===== src/rtl/axil_pkg.sv =====
// Shared definitions for the AXI4-Lite register slave: response codes, FSM
// state types and the byte-lane merge helper.
package axil_pkg;

   localparam logic [1:0] AXI_RESP_OKAY   = 2'd0;
   localparam logic [1:0] AXI_RESP_SLVERR = 2'd2;
   localparam logic [1:0] AXI_RESP_DECERR = 2'd3;

   // The merge helper works at a fixed maximum width; callers zero-extend and truncate.
   localparam int AXIL_MAX_DW = 256;
   localparam int AXIL_MAX_SW = AXIL_MAX_DW / 8;

   typedef enum logic {W_IDLE, W_RESP} axil_wr_state_t;
   typedef enum logic {R_IDLE, R_DATA} axil_rd_state_t;

   function automatic logic [AXIL_MAX_DW-1:0] apply_wstrb(
      input logic [AXIL_MAX_DW-1:0] old_v,
      input logic [AXIL_MAX_DW-1:0] data_v,
      input logic [AXIL_MAX_SW-1:0] strb_v
   );
      logic [AXIL_MAX_DW-1:0] res;
      res = old_v;
      for (int i = 0; i < AXIL_MAX_SW; i++) begin
         if (strb_v[i]) res[8*i +: 8] = data_v[8*i +: 8];
      end
      return res;
   endfunction

endpackage


===== src/rtl/axil_reg_slave.sv =====
// AXI4-Lite register slave: two RW control registers and two RO status registers
// in a 16-byte window at BASE_ADDR, with independent write and read FSMs.
module axil_reg_slave
   import axil_pkg::*;
#(
   parameter int                    DATA_WIDTH = 32,
   parameter int                    ADDR_WIDTH = 8,
   parameter int                    RESP_WIDTH = 2,
   parameter logic [ADDR_WIDTH-1:0] BASE_ADDR  = 8'h00
) (
   input  logic                    s_axi_aclk,
   input  logic                    s_axi_aresetn,
   input  logic [ADDR_WIDTH-1:0]   s_axi_awaddr,
   input  logic                    s_axi_awvalid,
   output logic                    s_axi_awready,
   input  logic [DATA_WIDTH-1:0]   s_axi_wdata,
   input  logic [DATA_WIDTH/8-1:0] s_axi_wstrb,
   input  logic                    s_axi_wvalid,
   output logic                    s_axi_wready,
   output logic [RESP_WIDTH-1:0]   s_axi_bresp,
   output logic                    s_axi_bvalid,
   input  logic                    s_axi_bready,
   input  logic [ADDR_WIDTH-1:0]   s_axi_araddr,
   input  logic                    s_axi_arvalid,
   output logic                    s_axi_arready,
   output logic [DATA_WIDTH-1:0]   s_axi_rdata,
   output logic [RESP_WIDTH-1:0]   s_axi_rresp,
   output logic                    s_axi_rvalid,
   input  logic                    s_axi_rready,
   output logic [DATA_WIDTH-1:0]   ctrl0_o,
   output logic [DATA_WIDTH-1:0]   ctrl1_o,
   output logic [1:0]              ctrl_wr_o,
   input  logic [DATA_WIDTH-1:0]   status0_i,
   input  logic [DATA_WIDTH-1:0]   status1_i
);

   localparam int SW = DATA_WIDTH / 8;

   axil_wr_state_t          wr_state_q;
   axil_rd_state_t          rd_state_q;
   logic                    awready_q, wready_q, bvalid_q, arready_q, rvalid_q;
   logic [RESP_WIDTH-1:0]   bresp_q, rresp_q;
   logic [DATA_WIDTH-1:0]   rdata_q;
   logic                    aw_held_q, w_held_q;
   logic [ADDR_WIDTH-1:2]   awaddr_q;
   logic [DATA_WIDTH-1:0]   wdata_q;
   logic [SW-1:0]           wstrb_q;
   logic [DATA_WIDTH-1:0]   ctrl0_q, ctrl1_q, ctrl0_d, ctrl1_d;
   logic [1:0]              ctrl_wr_q, ctrl_wr_d;

   logic                    aw_take, w_take, wr_fire, wr_in, rd_in;
   logic [ADDR_WIDTH-1:2]   wr_addr;
   logic [DATA_WIDTH-1:0]   wr_data, wr_merge, rd_word;
   logic [SW-1:0]           wr_strb;
   logic [RESP_WIDTH-1:0]   wr_resp, rd_resp;

   // Byte offset bits take no part in decode.
   logic unused_addr_bits;
   assign unused_addr_bits = ^{s_axi_awaddr[1:0], s_axi_araddr[1:0]};

   always_comb begin
      aw_take  = s_axi_awvalid & awready_q;
      w_take   = s_axi_wvalid & wready_q;
      wr_addr  = aw_held_q ? awaddr_q : s_axi_awaddr[ADDR_WIDTH-1:2];
      wr_data  = w_held_q ? wdata_q : s_axi_wdata;
      wr_strb  = w_held_q ? wstrb_q : s_axi_wstrb;
      wr_fire  = (wr_state_q == W_IDLE) & (aw_held_q | aw_take) & (w_held_q | w_take);
      wr_in    = (wr_addr[ADDR_WIDTH-1:4] == BASE_ADDR[ADDR_WIDTH-1:4]);
      wr_resp  = !wr_in     ? RESP_WIDTH'(AXI_RESP_DECERR) :
                 wr_addr[3] ? RESP_WIDTH'(AXI_RESP_SLVERR) : RESP_WIDTH'(AXI_RESP_OKAY);
      wr_merge = DATA_WIDTH'(apply_wstrb(AXIL_MAX_DW'(wr_addr[2] ? ctrl1_q : ctrl0_q),
                                         AXIL_MAX_DW'(wr_data), AXIL_MAX_SW'(wr_strb)));
      ctrl0_d   = ctrl0_q;
      ctrl1_d   = ctrl1_q;
      ctrl_wr_d = 2'b00;
      if (wr_fire && wr_in && !wr_addr[3]) begin
         if (wr_addr[2]) begin
            ctrl1_d      = wr_merge;
            ctrl_wr_d[1] = 1'b1;
         end else begin
            ctrl0_d      = wr_merge;
            ctrl_wr_d[0] = 1'b1;
         end
      end

      rd_in   = (s_axi_araddr[ADDR_WIDTH-1:4] == BASE_ADDR[ADDR_WIDTH-1:4]);
      rd_resp = rd_in ? RESP_WIDTH'(AXI_RESP_OKAY) : RESP_WIDTH'(AXI_RESP_DECERR);
      case (s_axi_araddr[3:2])
         2'd0:    rd_word = ctrl0_q;
         2'd1:    rd_word = ctrl1_q;
         2'd2:    rd_word = status0_i;
         default: rd_word = status1_i;
      endcase
      if (!rd_in) rd_word = '0;
   end

   // Write channel: collect AW and W in any order, then hold the B response.
   always_ff @(posedge s_axi_aclk or negedge s_axi_aresetn) begin
      if (!s_axi_aresetn) begin
         wr_state_q <= W_IDLE;
         awready_q  <= 1'b0;
         wready_q   <= 1'b0;
         bvalid_q   <= 1'b0;
         bresp_q    <= '0;
         aw_held_q  <= 1'b0;
         w_held_q   <= 1'b0;
         awaddr_q   <= '0;
         wdata_q    <= '0;
         wstrb_q    <= '0;
         ctrl0_q    <= '0;
         ctrl1_q    <= '0;
         ctrl_wr_q  <= 2'b00;
      end else begin
         ctrl0_q   <= ctrl0_d;
         ctrl1_q   <= ctrl1_d;
         ctrl_wr_q <= ctrl_wr_d;
         case (wr_state_q)
            W_IDLE: begin
               if (aw_take) awaddr_q <= s_axi_awaddr[ADDR_WIDTH-1:2];
               if (w_take) begin
                  wdata_q <= s_axi_wdata;
                  wstrb_q <= s_axi_wstrb;
               end
               if (wr_fire) begin
                  wr_state_q <= W_RESP;
                  awready_q  <= 1'b0;
                  wready_q   <= 1'b0;
                  bvalid_q   <= 1'b1;
                  bresp_q    <= wr_resp;
                  aw_held_q  <= 1'b0;
                  w_held_q   <= 1'b0;
               end else begin
                  aw_held_q <= aw_held_q | aw_take;
                  w_held_q  <= w_held_q | w_take;
                  awready_q <= !(aw_held_q | aw_take);
                  wready_q  <= !(w_held_q | w_take);
               end
            end
            W_RESP: begin
               if (s_axi_bready) begin
                  wr_state_q <= W_IDLE;
                  bvalid_q   <= 1'b0;
                  awready_q  <= 1'b1;
                  wready_q   <= 1'b1;
               end
            end
            default: wr_state_q <= W_IDLE;
         endcase
      end
   end

   always_ff @(posedge s_axi_aclk or negedge s_axi_aresetn) begin
      if (!s_axi_aresetn) begin
         rd_state_q <= R_IDLE;
         arready_q  <= 1'b0;
         rvalid_q   <= 1'b0;
         rdata_q    <= '0;
         rresp_q    <= '0;
      end else begin
         case (rd_state_q)
            R_IDLE: begin
               if (s_axi_arvalid && arready_q) begin
                  rd_state_q <= R_DATA;
                  arready_q  <= 1'b0;
                  rvalid_q   <= 1'b1;
                  rdata_q    <= rd_word;
                  rresp_q    <= rd_resp;
               end else begin
                  arready_q  <= 1'b1;
               end
            end
            R_DATA: begin
               if (s_axi_rready) begin
                  rd_state_q <= R_IDLE;
                  rvalid_q   <= 1'b0;
                  arready_q  <= 1'b1;
               end
            end
            default: rd_state_q <= R_IDLE;
         endcase
      end
   end

   assign s_axi_awready = awready_q;
   assign s_axi_wready  = wready_q;
   assign s_axi_bvalid  = bvalid_q;
   assign s_axi_bresp   = bresp_q;
   assign s_axi_arready = arready_q;
   assign s_axi_rvalid  = rvalid_q;
   assign s_axi_rdata   = rdata_q;
   assign s_axi_rresp   = rresp_q;
   assign ctrl0_o       = ctrl0_q;
   assign ctrl1_o       = ctrl1_q;
   assign ctrl_wr_o     = ctrl_wr_q;

endmodule

===== config.mk =====
export PLATFORM = ihp-sg13g2
export DESIGN_NAME = axil_reg_slave
export DESIGN_NICKNAME = d
export VERILOG_FILES = /design/src/rtl/axil_pkg.sv /design/src/rtl/axil_reg_slave.sv
export SDC_FILE = /design/constraint.sdc
export NUM_CORES = 1
export LEC_CHECK = 0
export BUFFER_PORTS_ARGS = -buffer_cell sg13g2_buf_2
export CAP_MARGIN = 20
export CORE_MARGIN = 25
export CORE_UTILIZATION = 30
export DETAILED_ROUTE_END_ITERATION = 10
export GPL_TIMING_DRIVEN = 0
export PLACE_DENSITY = 0.48
export SETUP_SLACK_MARGIN = 0.1
export SLEW_MARGIN = 0
export SYNTH_ARGS = -nofsm -noshare
export SYNTH_HDL_FRONTEND = slang
export SYNTH_SLANG_ARGS = --single-unit

===== constraint.sdc =====
create_clock -name s_axi_aclk -period 1.7 [get_ports s_axi_aclk]
set_input_delay 0.085 -clock s_axi_aclk [delete_from_list [all_inputs] [get_ports s_axi_aclk]]
set_output_delay 0.085 -clock s_axi_aclk [all_outputs]
set_load 0.01 [all_outputs]

==> flow_summary_export.csv, run 1 <==
group,metric,value,unit
floorplanning,pin_count,230,
global_routing,wire_length_of_the_first_global_routing_pass,51600,um
pwr,finalPower,0.0138,W
finish,final.fill_count,2509,
worst_setup_path,crit_type,"reg -> reg",
detailed_routing,drt_drc_violations_left,0,
synth,number_of_warnings_issued_by_yosys,1,
min_path,min_path_type,"in -> reg",
detailed_routing,detail-route-antenna-nets,0,
detailed_routing,vias_per_cell,6.03,
synth,synthXorXnorAreaFrac,0,
floorplanning,row_count,54,
floorplanning,die-area,0.0671,mm2
placement,gp_routability_congestion,0.560,
timing,report.final.slew_viol_count,0,
detailed_routing,wl_metal3,16900,um
synth,synth.avg_cell_area,26.6,um2
finish,nNetsFinal,987,
timing,worst_slew_margin_rel,0.789,
timing,timing.final.setup_violations,0,
synth,synth.net_count,616,
floorplanning,initial_util,0.308,
pwr,total_leakage_power,1690,nW
clock_tree,cts_setup_buffers,0,
timing,timing.hold.ws,0.0559,ns
placement,dp.cells,767,
timing,timing_worst_slew_pin_value,0.530,ns
clock_tree,cts.root.buffer_cell,"buf_8",
timing,totalNegativeSetupSlack,0,ns
pwr,pwr_density_cell,776,mW/mm2
clock_tree,clk_pin_slew_worst_paths,0.03,ns
placement,placement.io_buffers,223,
floorplanning,fp.dieH,259,um
synth,ys_types,26,
global_routing,grt_overflow,0,
timing,rsz0062_at_grt,"true",
finish,final_core_utilization,0.419,
detailed_routing,highest-signal-layer,"Metal4",
detailed_routing,wl_metal4,54,um
placement,hpwlAfterDp,29700,um
run_status,failing_checks,"max-fanout violations",
timing,layout_worst_path_cycle_share,0.867,
detailed_routing,dr_total_vias,5242,
synth,synthesis.area,0.0131,mm2
pwr,worst_vdd_ir,9.94,mV
detailed_routing,drtIter0Drc,198,
floorplanning,core_area,0.0425,mm2
clock_tree,clock_tree.htree_level_count,5,
global_routing,globalRouteTotalUtil,0.0716,
timing,timing.final.hold_violations,0,
synth,share_of_the_synthesized_area_in_the_top_cell_type,0.569,
synth,synthesized_area_fraction_occupied_by_ao_oa_aoi_and_oai_cells,0.0351,
min_path,hp-start,"status0_i[5]",
worst_setup_path,worst-path-max-fanout,8,
floorplanning,dieWidth,259,um
finish,fraction_of_layout_instances_using_a_drive_strength_above_1,0.395,
synth,basic_gate_share_of_the_synthesized_area_counting_and_or_nand_and_nor_cells,0.0391,
synth,yosys-mux-area-fraction,0.295,
worst_setup_path,rr_startpoint,"aw_held_q",
finish,antennaDiodeCount,0,
finish,area_delta_synth_final,36.0,%
global_routing,maximum_number_of_pins_on_one_net_before_global_route_repair,17,
floorplanning,tapCellCount,0,
timing,fmax,679,MHz
timing,min_period,1.47,ns
clock_tree,clk_latency,0.37,ns
worst_setup_path,timing.critical_path.to_type,"flip-flop",
detailed_routing,route.layer.metal2.wl,19900,um
synth,seq_total_area_yosys,0.569,
clock_tree,cts_inserted_buffers,49,
detailed_routing,route.detailed.wl_per_inst,42.4,um
run_status,outcome,"finished, violations left",
worst_setup_path,critPathRequiredTime,1.95,ns
global_routing,first_global_vias,5965,
timing,fanout_violations,1,
synth,synth_comb_area_leader,"multiplexers",
clock_tree,clock_tree.buffer_depth,3,
detailed_routing,first_pass_iters,4,
finish,finish.cell_count_without_fillers,870,
worst_setup_path,launching_element_of_the_worst_setup_path,"aw_held_q",
clock_tree,cts_tree,"done",
synth,synth_area_leader_cell,"dfrbpq_1",
worst_setup_path,setup.worst_path.start_class,"flip-flop",
synth,yosys_register_bits,152,
synth,synth_area_leaders,"dfrbpq_1 (57%), mux2_1 (17%), mux4_1 (9.3%)",
synth,postSynthCellCount,493,
job,drv.max_cap_violation_count,0,
worst_setup_path,critical_path_arrival,1.72,ns
timing,fin_skew,0.00423,ns
clock_tree,clock_sink_count,152,
global_routing,grt_antenna_before_repair,0,
detailed_routing,routed_wl,36900,um
final cells by class:
| type | instances | area [um2] | area share |
|---|---|---|---|
| Buffer | 40 | 601 | 0.0337 |
| Clock buffer | 49 | 1500 | 0.0845 |
| Clock inverter | 8 | 43.5 | 0.00245 |
| Inverter | 39 | 212 | 0.0119 |
| Multi-Input combinational cell | 262 | 4840 | 0.272 |
| Sequential cell | 152 | 7450 | 0.418 |
| Timing Repair Buffer | 320 | 3160 | 0.178 |
cells in the final DEF (no fill, tap or decap), types with 2 or more instances in the layout:
cell type / instances
nor2b_1: 2
buf_1: 52
inv_1: 47
nand2b_1: 3
mux2_2: 19
a21oi_2: 2
buf_8: 45
nand2b_2: 2
a22oi_1: 33
and3_1: 2
buf_2: 246
dlygate4sd3_1: 46
a21oi_1: 4
nor2_1: 8
nor4_2: 10
and2_1: 2
mux4_1: 32
dfrbpq_1: 152
o21ai_1: 4
buf_4: 2
nand2_1: 10
mux2_1: 125
buf_16: 18
per-stage QoR:
stage | instance area (um2) | worst slack [ns]
finish | 17800 | 0.227
CTS | 17800 | 0.105
global route | 17800 | 0.0985
floorplan | 13100 | 0.526
global placement | 15100 | -0.577
detailed placement | 15500 | 0.00631
worst paths after layout:
| kind | endpoint | slack [ns] | depth (start not counted) |
|---|---|---|---|
| max reg2reg | ctrl0_o[6] | 0.23 | 9 |
| min reg2reg | s_axi_bresp[0] | 0.29 | 2 |
| min | s_axi_rdata[5] | 0.06 | 4 |
| min in group asynchronous | wstrb_q[2] | 0.26 | 3 |
| max | ctrl0_o[6] | 0.23 | 9 |
| max in group asynchronous | s_axi_rdata[30] | 0.62 | 6 |
where the power goes:
group,switching (W),internal [W]
clock network,0.00126,0.00280
registers,0.000477,0.00636
logic,0.00121,0.00171
repair_timing:
action,CTS,global route
endpoints found under the setup margin,40,84
hold buffers,46,0
pin swaps,0,1
gates resized for setup,3,7
hold endpoints to repair,62,0
cells by family (layout without fill, tap and decap cells):
kind of cell / count (synthesis) / after routing
multiplexers: 176 / 176
flip-flops: 152 / 152
buffers and inverters: 79 / 456
AO/OA/AOI/OAI: 43 / 43
AND/OR/NAND/NOR: 43 / 43
synth_stat cells:
library cell	instances
nor2_1	8
a22oi_1	33
dfrbpq_1	152
inv_1	39
mux2_1	125
nand2b_2	2
or3_1	1
nor4_1	1
mux2_2	19
nand2_1	10
nor2b_1	2
a21oi_1	4
nor3_1	1
mux4_1	32
nor4_2	10
nand2b_1	3
a21oi_2	2
and3_1	2
buf_8	12
and2_1	2
nand3b_1	1
o21ai_1	4
buf_4	2
buf_1	11
buf_2	13
buf_16	2
critical path, cell delays in order (launching register included):
cell      delay (ns)
dfrbpq_1        0.21
buf_16          0.09
a21oi_2         0.03
or3_1           0.15
buf_8           0.10
buf_16          0.07
buf_1           0.18
nor4_2          0.21
buf_8           0.14
mux2_1          0.16
flip-flops by register name, indices dropped and copies added (netlist names):
register	cells
s_axi_rvalid	1
rd_state_q	1
s_axi_wready	1
wstrb_q	4
s_axi_rresp	1
s_axi_arready	1
s_axi_bvalid	1
wdata_q	32
wr_state_q	1
s_axi_awready	1
w_held_q	1
s_axi_rdata	32
ctrl0_o	32
s_axi_bresp	2
awaddr_q	6
ctrl1_o	32
aw_held_q	1
ctrl_wr_o	2
metal layers:
layer,vias to the layer above,track usage
Metal5,-,0
Metal4,0,0
Metal3,13,0.118
Metal1,2712,-
Metal2,2517,0.174
Note: power is estimated with default switching activity, not from simulation.
==> inputs of run 2 (changes only) <==
--- a/config.mk
+++ b/config.mk
@@ -5,13 +5,14 @@
 export SDC_FILE = /design/constraint.sdc
 export NUM_CORES = 1
 export LEC_CHECK = 0
+export ABC_AREA = 1
 export BUFFER_PORTS_ARGS = -buffer_cell sg13g2_buf_2
 export CAP_MARGIN = 20
 export CORE_MARGIN = 25
 export CORE_UTILIZATION = 30
 export DETAILED_ROUTE_END_ITERATION = 10
 export GPL_TIMING_DRIVEN = 0
-export PLACE_DENSITY = 0.48
+export PLACE_DENSITY = 0.47
 export SETUP_SLACK_MARGIN = 0.1
 export SLEW_MARGIN = 0
 export SYNTH_ARGS = -nofsm -noshare
==> flow_summary_export.csv, run 2 <==
group,metric,value,unit
floorplanning,dieWidth,275,um
worst_setup_path,regToRegSetupSlack,0.24,ns
timing,min_period,1.46,ns
run_status,outcome,"finished, violations left",
floorplanning,die-area,0.0757,mm2
placement,placement.io_buffers,225,
pwr,worst_vdd_ir,21.8,mV
worst_setup_path,crit_type,"reg -> reg",
worst_setup_path,critPathRequiredTime,1.94,ns
floorplanning,core_area,0.0501,mm2
synth,synth_area_leaders,"dfrbpq_1 (49%), nand2_1 (18%), nand3_1 (7.9%)",
timing,fanout_violations,1,
pwr,power.share.combinational,0.266,
finish,area_delta_synth_final,37.9,%
timing,rsz0062_at_grt,"false",
floorplanning,row_count,59,
detailed_routing,vias_per_cell,5.67,
clock_tree,clock_tree.buffer_depth,3,
synth,synth.net_count,1227,
finish,finish.cell_count_without_fillers,1570,
global_routing,globalRoutemetal2Util,0.200,
floorplanning,fp.dieH,275,um
detailed_routing,detail-route-antenna-nets,0,
synth,synth_ff_type,"dfrbpq_1",
detailed_routing,routed_wl,49300,um
floorplanning,initial_util,0.303,
detailed_routing,first_pass_iters,5,
worst_setup_path,timing.critical_path.to_type,"flip-flop",
run_status,failing_checks,"max-fanout violations",
finish,antennaDiodeCount,0,
global_routing,first_global_vias,9392,
worst_setup_path,critical_path_arrival,1.71,ns
clock_tree,clock_sink_count,152,
synth,share_of_the_synthesized_area_in_the_top_cell_type,0.490,
global_routing,maximum_number_of_pins_on_one_net_before_global_route_repair,17,
synth,yosys-top-cells-count,"nand2_1 (371), dfrbpq_1 (152), inv_1 (149), nand3_1 (133), o21ai_1 (103)",
finish,mostFrequentLayoutCells,"nand2_1 (371), buf_2 (260), inv_1 (157)",
synth,number_of_warnings_issued_by_yosys,1,
timing,layout_setup_ws,0.235,ns
global_routing,grt.busiest_layer,"Metal2",
clock_tree,clk_latency,0.37,ns
worst_setup_path,worst-path-max-fanout,8,
synth,post-synth-top-count-cell,"nand2_1",
pwr,net_switching_power,0.00423,W
synth,yosys_register_bits,152,
pwr,pwr_density_cell,715,mW/mm2
min_path,min_path_type,"in -> reg",
timing,fin_skew,0.00951,ns
floorplanning,tapCellCount,0,
timing,timing.final.hold_violations,0,
synth,seq_total_area_yosys,0.490,
clock_tree,cts_inserted_buffers,49,
global_routing,grt_use_metal3,0.141,
synth,ys_types,24,
pwr,total_leakage_power,1950,nW
global_routing,grt_overflow,0,
timing,fmax,683,MHz
min_path,hold-path-cell-count,5,
clock_tree,cts.root.buffer_cell,"buf_8",
global_routing,wire_length_of_the_first_global_routing_pass,71600,um
timing,report.final.slew_viol_count,0,
pwr,sequentialPowerShare,0.459,
global_routing,grt_antenna_before_repair,0,
timing,layout_worst_path_cycle_share,0.862,
clock_tree,clock_tree.htree_level_count,5,
synth,synthesis.area,0.0152,mm2
synth,synth_area_leader_cell,"dfrbpq_1",
clock_tree,clk_pin_slew_worst_paths,0.03,ns
detailed_routing,drtIter0Drc,458,
finish,nNetsFinal,1687,
placement,preCtsSetupSlack,-0.0779,ns
timing,worst_slew_margin_rel,0.892,
pwr,clock_network_power_share,0.275,
synth,synth.avg_cell_area,13.8,um2
clock_tree,cts_tree,"done",
pwr,power.internal,0.0108,W
job,drv.max_cap_violation_count,0,
worst_setup_path,worst_r2r_path_depth,13,
global_routing,global_route.usage.metal4,0.000732,
detailed_routing,drt_drc_violations_left,0,
placement,hpwlAfterDp,39300,um
floorplanning,pin_count,230,
timing,timing.final.setup_violations,0,
finish,fraction_of_layout_instances_using_a_drive_strength_above_1,0.223,
detailed_routing,route.detailed.wl_per_inst,31.4,um
synth,postSynthCellCount,1104,
placement,dp.cells,1425,
timing,timing_worst_slew_pin_value,0.270,ns
placement,gp_routability_congestion,0.568,
detailed_routing,dr_total_vias,8898,
timing,timing.hold.ws,0.0207,ns
finish,most_common_cell_after_layout_fill_and_taps_aside,"nand2_1",
global_routing,globalRouteTotalUtil,0.0841,
worst_setup_path,setup.worst_path.start_class,"flip-flop",
pwr,sw_frac_of_total,0.282,
-- run 2: cell types whose count changed in the layout (fill, tap and decap cells not counted), moves of 14 or more --
cell,previous run,this run
mux2_1,125,5
mux2_2,19,0
nand2_1,10,371
o21ai_1,4,103
nand3_1,0,133
buf_2,246,260
inv_1,47,157
a22oi_1,33,64
buf_1,52,113
mux4_1,32,0
dlygate4sd3_1,46,87
-- run 2: cell families (layout without fill, tap and decap cells) --
logic type / after synthesis / after routing / share of synthesized area
simple gates: 538 / 538 / 0.276
buf+inv: 232 / 698 / 0.114
compound gates: 177 / 177 / 0.113
flops: 152 / 152 / 0.490
mux: 5 / 5 / 0.00597
-- run 2: layout make-up --
type,instances,area (um2)
sequential,152,7450
multi-input combinational,720,6020
timing repair buffer,409,4210
buffer,76,875
clock inverter,8,43.5
clock buffer,49,1500
fill,3221,29100
inverter,156,865
-- run 2: power groups by stage --
stage / Sequential, W / Combinational (W) / Clock, W
6_report: 0.00688 / 0.00398 / 0.00412
5_1_grt: 0.00699 / 0.00446 / 0.00433
4_1_cts: 0.00690 / 0.00400 / 0.00416
3_5_place_dp: 0.00693 / 0.00382 / 0
3_3_place_gp: 0.00694 / 0.00358 / 0
2_1_floorplan: 0.00685 / 0.00212 / 0
-- run 2: path summary, 6_finish.rpt --
kind,start,to
min in group asynchronous,s_axi_aresetn,ctrl1_o[27]
max in group asynchronous,s_axi_aresetn,rd_state_q
max,aw_held_q,ctrl1_o[28]
min,status0_i[31],s_axi_rdata[31]
max reg2reg,aw_held_q,ctrl1_o[28]
min reg2reg,s_axi_bresp[1],s_axi_bresp[1]
-- run 2: repair_timing --
item                                    in CTS  in global routing
setup buffers                                0                  1
endpoints found under the setup margin      57                 64
resized for setup                           15                  6
endpoints found under the hold margin       73                  0
gates cloned                                 0                  0
hold buffers                                87                  0
pin swaps                                    0                  2
-- run 2: layer usage --
metal,part of all wire,vias to the layer above,wire [um]
Metal4,0.025,0,1250
Metal5,0,-,0
Metal3,0.47,145,23000
Metal2,0.51,4175,25100
Metal1,-,4578,-
-- run 2: stage by stage --
step	util	power, W	TNS [ns]	cell area, um2
2_1_floorplan	-	0.00896	0	15200
3_3_place_gp	0.344	0.0105	-98.33	17200
3_5_place_dp	0.358	0.0108	-2.17	17900
4_1_cts	0.418	0.0151	0	20900
5_1_grt	0.418	0.0158	0	21000
6_report	0.418	0.0150	0	21000
-- run 2: critical path, stage by stage, from the launching register on --
cell      delay (ns)
dfrbpq_2        0.22
inv_4           0.04
nand2_1         0.07
buf_4           0.12
nand2_2         0.08
buf_8           0.09
buf_2           0.13
buf_8           0.10
buf_2           0.13
nand2_1         0.05
nand3_1         0.07
nand2_1         0.07
nand3_1         0.11
nand2_1         0.05
